## src/rtl/fetch_pkg.sv

```systemverilog
// fetch_pkg: shared types and defaults for the fetch stage
package fetch_pkg;
    localparam int FETCH_XLEN = 32;
    localparam logic [31:0] DEFAULT_RESET_PC = 32'h0000_0000;
    localparam int PC_STEP = 4;
    typedef enum logic [1:0] {ISSUE, WAIT, DROP} fetch_state_e;
    typedef struct packed {
        logic [FETCH_XLEN-1:0] pc;
        logic [FETCH_XLEN-1:0] instr;
    } fetch_entry_t;
endpackage

```

## src/rtl/fetch_fifo.sv

```systemverilog
// fetch_fifo: prefetch FIFO with synchronous clear and occupancy count
module fetch_fifo
    import fetch_pkg::*;
#(
    parameter int DEPTH = 4,
    parameter type T = fetch_entry_t
) (
    input  logic                     clk,
    input  logic                     rst,
    input  logic                     clear,
    input  logic                     push,
    input  T                         wdata,
    input  logic                     pop,
    output T                         rdata,
    output logic [$clog2(DEPTH):0]   count,
    output logic                     full,
    output logic                     empty
);
    localparam int AW = $clog2(DEPTH);
    T mem [DEPTH];
    logic [AW-1:0] wr, rd;
    always_ff @(posedge clk or posedge rst) begin
        if (rst) begin
            wr <= '0;
            rd <= '0;
            count <= '0;
        end else if (clear) begin
            wr <= '0;
            rd <= '0;
            count <= '0;
        end else begin
            if (push) wr <= wr + 1'b1;
            if (pop) rd <= rd + 1'b1;
            count <= count + (AW+1)'(push) - (AW+1)'(pop);
        end
    end
    always_ff @(posedge clk) begin
        if (push && !clear) mem[wr] <= wdata;
    end
    assign rdata = mem[rd];
    assign full = count == (AW+1)'(DEPTH);
    assign empty = count == '0;
endmodule

```

## src/rtl/fetch_unit.sv

```systemverilog
// fetch_unit: PC owner issuing single-outstanding fetches into a prefetch FIFO,
// with flush/redirect and interrupt-instruction injection.
module fetch_unit
    import fetch_pkg::*;
#(
    parameter int XLEN = 32,
    parameter int BUF_DEPTH = 4,
    parameter logic [XLEN-1:0] RESET_PC = XLEN'(DEFAULT_RESET_PC),
    parameter int PC_STEP = fetch_pkg::PC_STEP
) (
    input  logic            clk,
    input  logic            rst,
    input  logic            flush,
    input  logic [XLEN-1:0] redirect_pc,
    output logic            mem_req,
    output logic [XLEN-1:0] mem_addr,
    input  logic            mem_done,
    input  logic [XLEN-1:0] mem_rdata,
    output logic            instr_valid,
    input  logic            instr_ready,
    output logic [XLEN-1:0] instr,
    output logic [XLEN-1:0] out_pc,
    output logic [XLEN-1:0] out_pc_next,
    input  logic            INT,
    input  logic [XLEN-1:0] INT_INST,
    output logic            ACK
);
    localparam int CW = $clog2(BUF_DEPTH) + 1;
    localparam logic [XLEN-1:0] STEP = XLEN'(PC_STEP);
    typedef struct packed {
        logic [XLEN-1:0] pc;
        logic [XLEN-1:0] instr;
    } entry_t;
    fetch_state_e state, state_nxt;
    logic [XLEN-1:0] fetch_pc;
    logic [CW-1:0] count;
    logic int_armed, inject, push, pop, full, empty;
    entry_t head;
    fetch_fifo #(.DEPTH(BUF_DEPTH), .T(entry_t)) u_fifo (
        .clk(clk),
        .rst(rst),
        .clear(flush),
        .push(push),
        .wdata('{pc: fetch_pc, instr: mem_rdata}),
        .pop(pop),
        .rdata(head),
        .count(count),
        .full(full),
        .empty(empty)
    );
    always_ff @(posedge clk or posedge rst) begin
        if (rst) state <= ISSUE;
        else state <= state_nxt;
    end
    // a flushed request still owes a response, which DROP swallows
    always_comb begin
        state_nxt = state;
        if (flush) state_nxt = (state != ISSUE && !mem_done) ? DROP : ISSUE;
        else if (state == ISSUE) state_nxt = mem_req ? WAIT : ISSUE;
        else if (mem_done) state_nxt = ISSUE;
    end
    // the slot for the outstanding fetch is reserved by issuing only below DEPTH
    always_comb begin
        mem_req = state == ISSUE && count != CW'(BUF_DEPTH) && !flush && !rst;
        mem_addr = fetch_pc;
    end
    always_ff @(posedge clk or posedge rst) begin
        if (rst) fetch_pc <= RESET_PC;
        else if (flush) fetch_pc <= redirect_pc;
        else if (push) fetch_pc <= fetch_pc + STEP;
    end
    always_ff @(posedge clk or posedge rst) begin
        if (rst) int_armed <= 1'b1;
        else if (!INT) int_armed <= 1'b1;
        else if (ACK) int_armed <= 1'b0;
    end
    assign inject = INT && int_armed && !flush && !rst;
    assign push = state == WAIT && mem_done && !flush;
    assign pop = !empty && instr_ready && !inject && !flush;
    assign instr_valid = inject || !empty;
    assign instr = inject ? INT_INST : empty ? '0 : head.instr;
    assign out_pc = !empty ? head.pc : inject ? fetch_pc : '0;
    assign out_pc_next = out_pc + STEP;
    assign ACK = inject && instr_ready;
    assert property (@(posedge clk) disable iff (rst) !(push && full));
endmodule

```

## config.mk

```make
export PLATFORM = ihp-sg13g2
export DESIGN_NAME = fetch_unit
export DESIGN_NICKNAME = d
export VERILOG_FILES = /design/src/rtl/fetch_pkg.sv /design/src/rtl/fetch_fifo.sv /design/src/rtl/fetch_unit.sv
export SDC_FILE = /design/constraint.sdc
export NUM_CORES = 1
export LEC_CHECK = 0
export BUFFER_PORTS_ARGS = -buffer_cell sg13g2_buf_4
export CELL_PAD_IN_SITES_DETAIL_PLACEMENT = 2
export CELL_PAD_IN_SITES_GLOBAL_PLACEMENT = 2
export CORE_MARGIN = 22
export CORE_UTILIZATION = 42
export CTS_CLUSTER_SIZE = 4
export DETAILED_ROUTE_END_ITERATION = 8
export MAX_ROUTING_LAYER = Metal4
export PLACE_DENSITY = 0.9
export SETUP_SLACK_MARGIN = 0.2
export SLEW_MARGIN = 0
export SYNTH_ARGS = -nofsm -noshare
export SYNTH_HDL_FRONTEND = slang
export SYNTH_SLANG_ARGS = --single-unit
export TNS_END_PERCENT = 50
```

## constraint.sdc

```tcl
create_clock -name clk -period 2 [get_ports clk]
set_input_delay 0.1 -clock clk [delete_from_list [all_inputs] [get_ports clk]]
set_output_delay 0.1 -clock clk [all_outputs]
set_load 0.005 [all_outputs]
```

==> out/qor.txt, run 1 <==
Sequential Area: 14600 um^2
post-route design area: 40300 um^2
Syn Inst Count: 1201
worst r2r path cells: 8
crit path kind: reg -> out
pwr/cell area: 608 nW/um^2
static leakage: 1880 nW
Max Freq: 0.372 GHz
ant diodes: 0
Top-Level Pins: 233
Rel. slew slack: 84.0%
Yosys reg bits: 298
gr usage total: 19.1%
largest net degree at the start of global routing: 17
vias in the first global route: 14000
initial antenna violation count: 0
Slew @ Worst Pin: 402 ps
Hold Vio Cnt, Final: 0
RSZ-0062 raised after global routing: yes
max-fanout violation count: 1
port bufs: 232
vias post-DR: 14200
total core area: 64300 um^2
Critical Path Fanout Max: 7
worst hold path depth: 4
status: complete, but fails checks
top post-synthesis cells by area: dfrbpq_1 54%, mux2_1 17%, mux4_1 9.0%
Final setup viols: 32
DRT Wirelength: 106000 um
Commonest cells post-synth: 298 x dfrbpq_1, 260 x mux2_1, 89 x buf_1, 84 x nand2_1, 67 x inv_1
post-route antenna net violation count: 0
fill count: 3248
Crit path required time: 1900 ps
clock slew at reported path FFs: 20 ps
DP Wirelength: 53800 um
Reg-to-Reg End: u_fifo.mem[1][31]
Hold EP: state[1]
maxcap violations: 0
Avg Cell Area, Syn: 22.6 um^2
Initial Util: 42.3%
Post-layout nets: 2110
post-place setup slack: -52.0 ps
clk root buf: buf_8
area leader, netlist: dfrbpq_1
WL Metal3: 37400 um
clock buffer depth: 3
Power Total: 24.5 mW
Startpoint Class: register
clock skew: 8.21 ps
fin. max-slew vios: 0
Die Y-Extent: 298 um
TritonCTS clock tree: done
Metal2 Wirelength: 59900 um
TritonRoute pass-1 iters: 5
Worst EP arrival: 2590 ps
Area growth syn-to-layout: 48.1%
most frequent cell after synthesis: dfrbpq_1
Reg-to-Reg Start: state[0]
gpl congestion: 0.711
crit end category: primary output
Main synth FF type: dfrbpq_1
Unique masters post-synth: 34
setup TNS: -13440 ps
Die Wd: 298 um
WL Metal4: 8690 um
number of buffers created by CTS: 92
drt first-iter violations: 1362
area of the multi-input gates: 11300 um^2
final cell utilization of the core: 62.6%
Die Footprint: 89100 um^2
vias per cell: 7.06
WL/cell: 52.7 um
Post-DP Area: 32800 um^2
global-route wire length before repair: 135000 um
Hold Slack: 144 ps
failing checks: fanout limit, setup timing
H-tree Lvls: 4
CTS Sinks: 298
non-filler cells, final: 2012
area share of the largest cell type after synthesis: 53.7%
fin crit share: 134%
worst vdd ir: 30.8 mV
placed cells: 1746
GR Overflow Total: 0
final worst path period need: 2690 ps
Hold Crit Start: flush
Tapcells: 0
final setup margin: -690 ps
register area share after synthesis: 53.7%
worst skew pair latency: 410 ps
Rows: 67
synth warn: 1
fraction of layout cells with a size suffix above 1: 25.8%
HP Class: in -> reg
R2R setup slack: 10 ps
Cell Area, Synth: 27200 um^2
post-route DRC violation count: 0
## kinds of logic after synthesis
group                     count (synthesis)  share of synthesized area [%]
AOI/OAI and AO/OA                       113                           4.13
xor gates and xnor gates                 58                           3.10
muxes                                   324                           26.3
buffers and inverters                   188                           5.57
DFF                                     298                           53.7
and+or+nand+nor                         219                           7.17
other                                     1                         0.0267
## power breakdown
group	internal (mW)	switching, mW
registers	9.11	0.450
logic	2.77	2.30
clock network	6.99	2.85
total	18.9	5.61
## worst max path at each step
stage / start / endpoint / cells past startpoint
2_1_floorplan: u_fifo.rd[0] / out_pc_next[28] / 9
3_3_place_gp: u_fifo.rd[0] / out_pc_next[29] / 10
3_5_place_dp: u_fifo.rd[0] / out_pc_next[29] / 10
4_1_cts: u_fifo.rd[0] / out_pc_next[20] / 9
5_1_grt: u_fifo.count[1] / out_pc_next[20] / 12
6_report: u_fifo.count[1] / out_pc_next[20] / 12
## layout make-up
class,count,share of cell area (%)
inverters,67,0.924
clock inverters,1,0.0180
repair buffers,579,19.3
multi-input cells,714,28.0
flip-flops and latches,298,36.3
clock buffers,97,10.9
tie cells,256,4.61
## routing by layer
metal   share of wire, %  track usage [%]
Metal2                57             38.9
Metal3                35             17.6
Metal4               8.2             1.27
Metal5                 0                -
## critical path: stages (launching register included)
cell and delay (ps):
dfrbpq_2 190, nor3_2 140, buf_8 120, buf_1 70, nand3_1 110, buf_1 120
o21ai_1 220, nand4_1 320, buf_4 190, buf_8 90, nor4_2 210, xor2_1 250
buf_4 150
## cell usage in the layout (no fill, tap or decap), types with 63 or more instances in the layout
master,Yosys,final
nand2_1,84,79
mux2_1,260,260
dfrbpq_1,298,291
tiehi,1,256
dlygate4sd3_1,0,69
buf_1,89,140
buf_4,6,249
inv_1,67,63
buf_2,18,72
mux4_1,64,64
buf_16,3,106
## registers in the layout, indices dropped and copies added, names as in the netlist
signal,cells
int_armed,1
mem_addr,32
state,2
u_fifo.count,3
u_fifo.mem,256
u_fifo.rd,2
u_fifo.wr,2
## timing repair
| action | 4_1_cts | 5_1_grt |
|---|---|---|
| hold buffers | 69 | 0 |
| resized for setup | 110 | 92 |
| setup buffers | 51 | 48 |
| setup endpoints to repair | 93 | 154 |
| pin swaps | 32 | 45 |
| hold endpoints to repair | 167 | 0 |
Power figures use the tool's default switching activity.
==> inputs of run 2 (changes only) <==
--- a/config.mk
+++ b/config.mk
@@ -12,8 +12,7 @@
 export CORE_UTILIZATION = 42
 export CTS_CLUSTER_SIZE = 4
 export DETAILED_ROUTE_END_ITERATION = 8
-export MAX_ROUTING_LAYER = Metal4
-export PLACE_DENSITY = 0.9
+export PLACE_DENSITY_LB_ADDON = 0.05
 export SETUP_SLACK_MARGIN = 0.2
 export SLEW_MARGIN = 0
 export SYNTH_ARGS = -nofsm -noshare
==> out/qor.txt, run 2 (synthesis gave the netlist of run 1 again) <==
crit path kind: reg -> out
most frequent cells in the layout: 292 x dfrbpq_1, 260 x mux2_1, 256 x tiehi
clock skew: 13.5 ps
HP Class: in -> reg
status: complete, but fails checks
static leakage: 1900 nW
Final setup viols: 24
crit end category: primary output
most common cell after layout, fill and taps aside: dfrbpq_1
post-route antenna net violation count: 0
vias in the first global route: 12800
Crit path required time: 1900 ps
CTS Sinks: 298
global-route wire length before repair: 105000 um
worst vdd ir: 7.48 mV
Hold Vio Cnt, Final: 0
CP startpoint: u_fifo.count[1]
fraction of layout cells with a size suffix above 1: 24.5%
Initial Util: 42.3%
fin. max-slew vios: 0
H-tree Lvls: 4
initial antenna violation count: 0
Slew @ Worst Pin: 401 ps
final setup margin: -289 ps
port bufs: 232
failing checks: fanout limit, setup timing
Hold Crit Start: flush
fin crit share: 114%
ant diodes: 0
clock slew at reported path FFs: 20 ps
Rows: 67
Max Freq: 0.437 GHz
Top-Level Pins: 233
Post-layout nets: 2065
gpl congestion: 0.579
post-route DRC violation count: 0
largest net degree at the start of global routing: 17
final worst path period need: 2290 ps
drt first-iter violations: 554
WL/cell: 38.2 um
Die Y-Extent: 298 um
maxcap violations: 0
TritonRoute pass-1 iters: 4
worst skew pair latency: 410 ps
RSZ-0062 raised after global routing: yes
DRT Wirelength: 75100 um
TritonCTS clock tree: done
Startpoint Class: register
Critical Path Fanout Max: 8
Biggest register: u_fifo.mem
Area growth syn-to-layout: 46.2%
vias per cell: 5.96
Reg-to-Reg Start: state[0]
DP Wirelength: 51000 um
Largest register FFs: 256
Power Total: 23.4 mW
GR Overflow Total: 0
Worst EP arrival: 2190 ps
final cell utilization of the core: 61.8%
Rel. slew slack: 84.0%
clock buffer depth: 3
max-fanout violation count: 1
gr usage total: 10.3%
pwr/cell area: 589 nW/um^2
total core area: 64300 um^2
number of buffers created by CTS: 92
clk root buf: buf_8
Tapcells: 0
Die Footprint: 89100 um^2
vias post-DR: 11700
Die Wd: 298 um
==> run 2: timing repair <==
item	in CTS	in global routing
endpoints found under the hold margin	165	0
setup buffers	36	42
hold buffers	68	0
pin swaps	28	26
gates resized for setup	73	112
setup endpoints to repair	92	182
==> run 2: metrics by stage <==
step	setup WS (ps)	cell area [um^2]	setup TNS [ps]	instances	hold WS, ps
finish	-289	39700	-5260	1967	53.2
global route	-421	39700	-8510	1967	37.2
CTS	-219	38700	-3510	1925	6.69
detailed placement	0.426	32500	0	1723	254
global placement	43.2	32500	0	1723	250
floorplan	487	29000	0	1456	156
==> run 2: final timing paths <==
kind	slack (ps)	to	depth (start not counted)
setup reg to reg	290	u_fifo.mem[1][45]	8
hold reg to reg	310	u_fifo.mem[3][13]	1
hold / removal	50	u_fifo.wr[1]	3
min in group asynchronous	130	mem_addr[16]	2
setup / recovery	-290	out_pc_next[27]	11
max in group asynchronous	1330	mem_addr[5]	4
==> run 2: report_power, final <==
| group | total, mW | internal [mW] | switching (mW) |
|---|---|---|---|
| combinational | 4.40 | 2.56 | 1.83 |
| clock | 9.55 | 6.98 | 2.57 |
| sequential | 9.45 | 9.11 | 0.338 |
==> run 2: area by class of cell <==
cell class                      instances  area, um^2
Fill cell                            3294       24600
Sequential cell                       298       14600
Multi-Input combinational cell        714       11200
Timing Repair Buffer                  534        7290
Clock buffer                           97        4380
Tie cell                              256        1860
Inverter                               67         374
Clock inverter                          1        7.26
==> run 2: layer usage <==
metal / vias to the layer above / wire (um) / track usage (%)
Metal1: 5848 / - / -
Metal2: 5708 / 43100 / 26.3
Metal3: 161 / 31100 / 16.1
Metal4: 0 / 999 / 0
Metal5: - / 0 / 0
==> run 2: critical path: stages (launching register included) <==
cell	delay, ps
dfrbpq_2	200
nor3_2	170
buf_1	110
nand4_1	170
buf_2	150
o21ai_1	130
nand4_1	190
buf_4	170
buf_8	110
nor3_2	110
xor2_1	150
buf_4	130
==> inputs of run 3 (changes only) <==
--- a/config.mk
+++ b/config.mk
@@ -10,9 +10,11 @@
 export CELL_PAD_IN_SITES_GLOBAL_PLACEMENT = 2
 export CORE_MARGIN = 22
 export CORE_UTILIZATION = 42
+export CTS_CLUSTER_DIAMETER = 60
 export CTS_CLUSTER_SIZE = 4
 export DETAILED_ROUTE_END_ITERATION = 8
 export PLACE_DENSITY_LB_ADDON = 0.05
+export REMOVE_ABC_BUFFERS = 1
 export SETUP_SLACK_MARGIN = 0.2
 export SLEW_MARGIN = 0
 export SYNTH_ARGS = -nofsm -noshare
==> out/qor.txt, run 3 (synthesis gave the netlist of run 1 again) <==
status: complete, but fails checks
failing checks: fanout limit, setup timing
Rows: 67
largest net degree at the start of global routing: 17
Hold Vio Cnt, Final: 0
Die Y-Extent: 298 um
H-tree Lvls: 4
Initial Util: 42.3%
initial antenna violation count: 0
worst vdd ir: 9.42 mV
Hold Crit Start: flush
static leakage: 1870 nW
Top-Level Pins: 233
post-route design area: 40500 um^2
post-route antenna net violation count: 0
Area growth syn-to-layout: 49.1%
final worst path period need: 2240 ps
ant diodes: 0
clock skew: 13.5 ps
worst r2r path cells: 8
post-route DRC violation count: 0
Hold EP: u_fifo.rd[1]
critical path's top delay family: buffers and inverters
Tapcells: 0
TritonCTS clock tree: done
DP Wirelength: 52000 um
fin crit share: 112%
GRT Max-Usage Layer: Metal2
Crit path required time: 1900 ps
final setup margin: -240 ps
Max Freq: 0.446 GHz
vias post-DR: 12100
CTS Sinks: 298
clock slew at reported path FFs: 20 ps
Die Wd: 298 um
gr usage total: 10.6%
worst hold path depth: 3
crit path kind: reg -> out
worst skew pair latency: 400 ps
WL/cell: 38.1 um
GRT Metal4 Usage: 0.377%
most frequent cells in the layout: 291 x dfrbpq_1, 260 x mux2_1, 256 x tiehi
TritonRoute pass-1 iters: 4
critical path cell sequence: buf_8 > mux4_1 > nand4_1 > buf_1 > buf_1 > buf_1 > buf_1 > buf_1 > buf_1 > buf_1 > and2_1 > nor3_2 > xor2_1 > buf_4
RSZ-0062 raised after global routing: yes
pwr/cell area: 584 nW/um^2
number of buffers created by CTS: 93
Rel. slew slack: 85.5%
Biggest register: u_fifo.mem
Reg-to-Reg End: u_fifo.mem[2][58]
Post-DP Area: 32900 um^2
crit end category: primary output
GR Overflow Total: 0
HP Class: in -> reg
maxcap violations: 0
total core area: 64300 um^2
Critical Path Fanout Max: 6
fraction of layout cells with a size suffix above 1: 25.6%
Worst EP arrival: 2140 ps
Die Footprint: 89100 um^2
max-fanout violation count: 1
Largest register FFs: 256
Most common cell on crit path: buf_1
setup TNS: -2860 ps
most common cell after layout, fill and taps aside: dfrbpq_1
vias in the first global route: 13300
Slew @ Worst Pin: 364 ps
R2R setup slack: 270 ps
global-route wire length before repair: 108000 um
Slowest Stage Delay on Critical Path: 240 ps
vias per cell: 5.98
gpl congestion: 0.555
clk root buf: buf_8
fin. max-slew vios: 0
Buf/Inv on CP: 9
Startpoint Class: register
DRT Wirelength: 77000 um
port bufs: 232
global routing Metal3 resource utilization: 15.9%
Max stage delay cell, worst path: dfrbpq_2
Post-layout nets: 2118
Final setup viols: 22
GR Util Metal2: 27.5%
drt first-iter violations: 515
Reg-to-Reg Start: state[1]
clock buffer depth: 3
## run 3: cell types whose count changed in the layout (fill, tap and decap cells not counted), moves of 4 or more
cell / change
buf_1: +24
buf_2: +16
buf_8: +14
buf_4: -9
inv_2: +5
buf_16: +4
## run 3: power by group
| group | internal, mW | switching, mW |
|---|---|---|
| combinational | 2.80 | 1.89 |
| clock | 6.98 | 2.54 |
| sequential | 9.11 | 0.341 |
## run 3: layout make-up
cell class                      count  area, um^2
Inverter                           67         381
Clock buffer                       97        4380
Sequential cell                   298       14600
Tie cell                          256        1860
Fill cell                        3269       23800
Multi-Input combinational cell    714       11200
Clock inverter                      4        25.4
Timing Repair Buffer              586        8040
## run 3: how the worst max path moves through the flow
stage	start	endpoint	slack, ps	cells after the start
finish	u_fifo.rd[0]	out_pc_next[21]	-240	14
global route	u_fifo.rd[1]	out_pc_next[21]	-340	14
CTS	u_fifo.count[1]	out_pc_next[29]	-140	9
detailed placement	u_fifo.rd[1]	out_pc_next[26]	40	10
global placement	u_fifo.rd[0]	out_pc_next[24]	100	11
floorplan	state[1]	u_fifo.mem[0][0]	-3190	3
## run 3: metrics by stage
stage / hold WS, ps / worst slack [ps] / cells / util [%] / power, mW
floorplan: 156 / -3190 / 1335 / - / 11.6
global placement: 247 / 103 / 1754 / 51.1 / 13.1
detailed placement: 254 / 44.1 / 1754 / 51.1 / 13.2
CTS: 17.1 / -135 / 1980 / 61.2 / 23.1
global route: 55.1 / -341 / 2022 / 63.0 / 24.3
finish: 95.2 / -240 / 2022 / 63.0 / 23.7
## run 3: layer usage
layer   routed length, um  up-vias
Metal3              30800      216
Metal5                  0        -
Metal4               1810        0
Metal2              44400     5922
Metal1                  -     5962
## run 3: repair_timing
item / 4_1_cts / 5_1_grt
hold buffers: 71 / 0
gates resized for setup: 90 / 125
setup buffers: 54 / 42
endpoints found under the setup margin: 133 / 193
cloned: 0 / 0
pin swaps: 42 / 45
hold endpoints to repair: 164 / 0
## run 3: tightest hold or removal path, delay by kind of cell
family                 cells  cell delay, ps
buffers and inverters      2             260
and+or+nand+nor            1              90
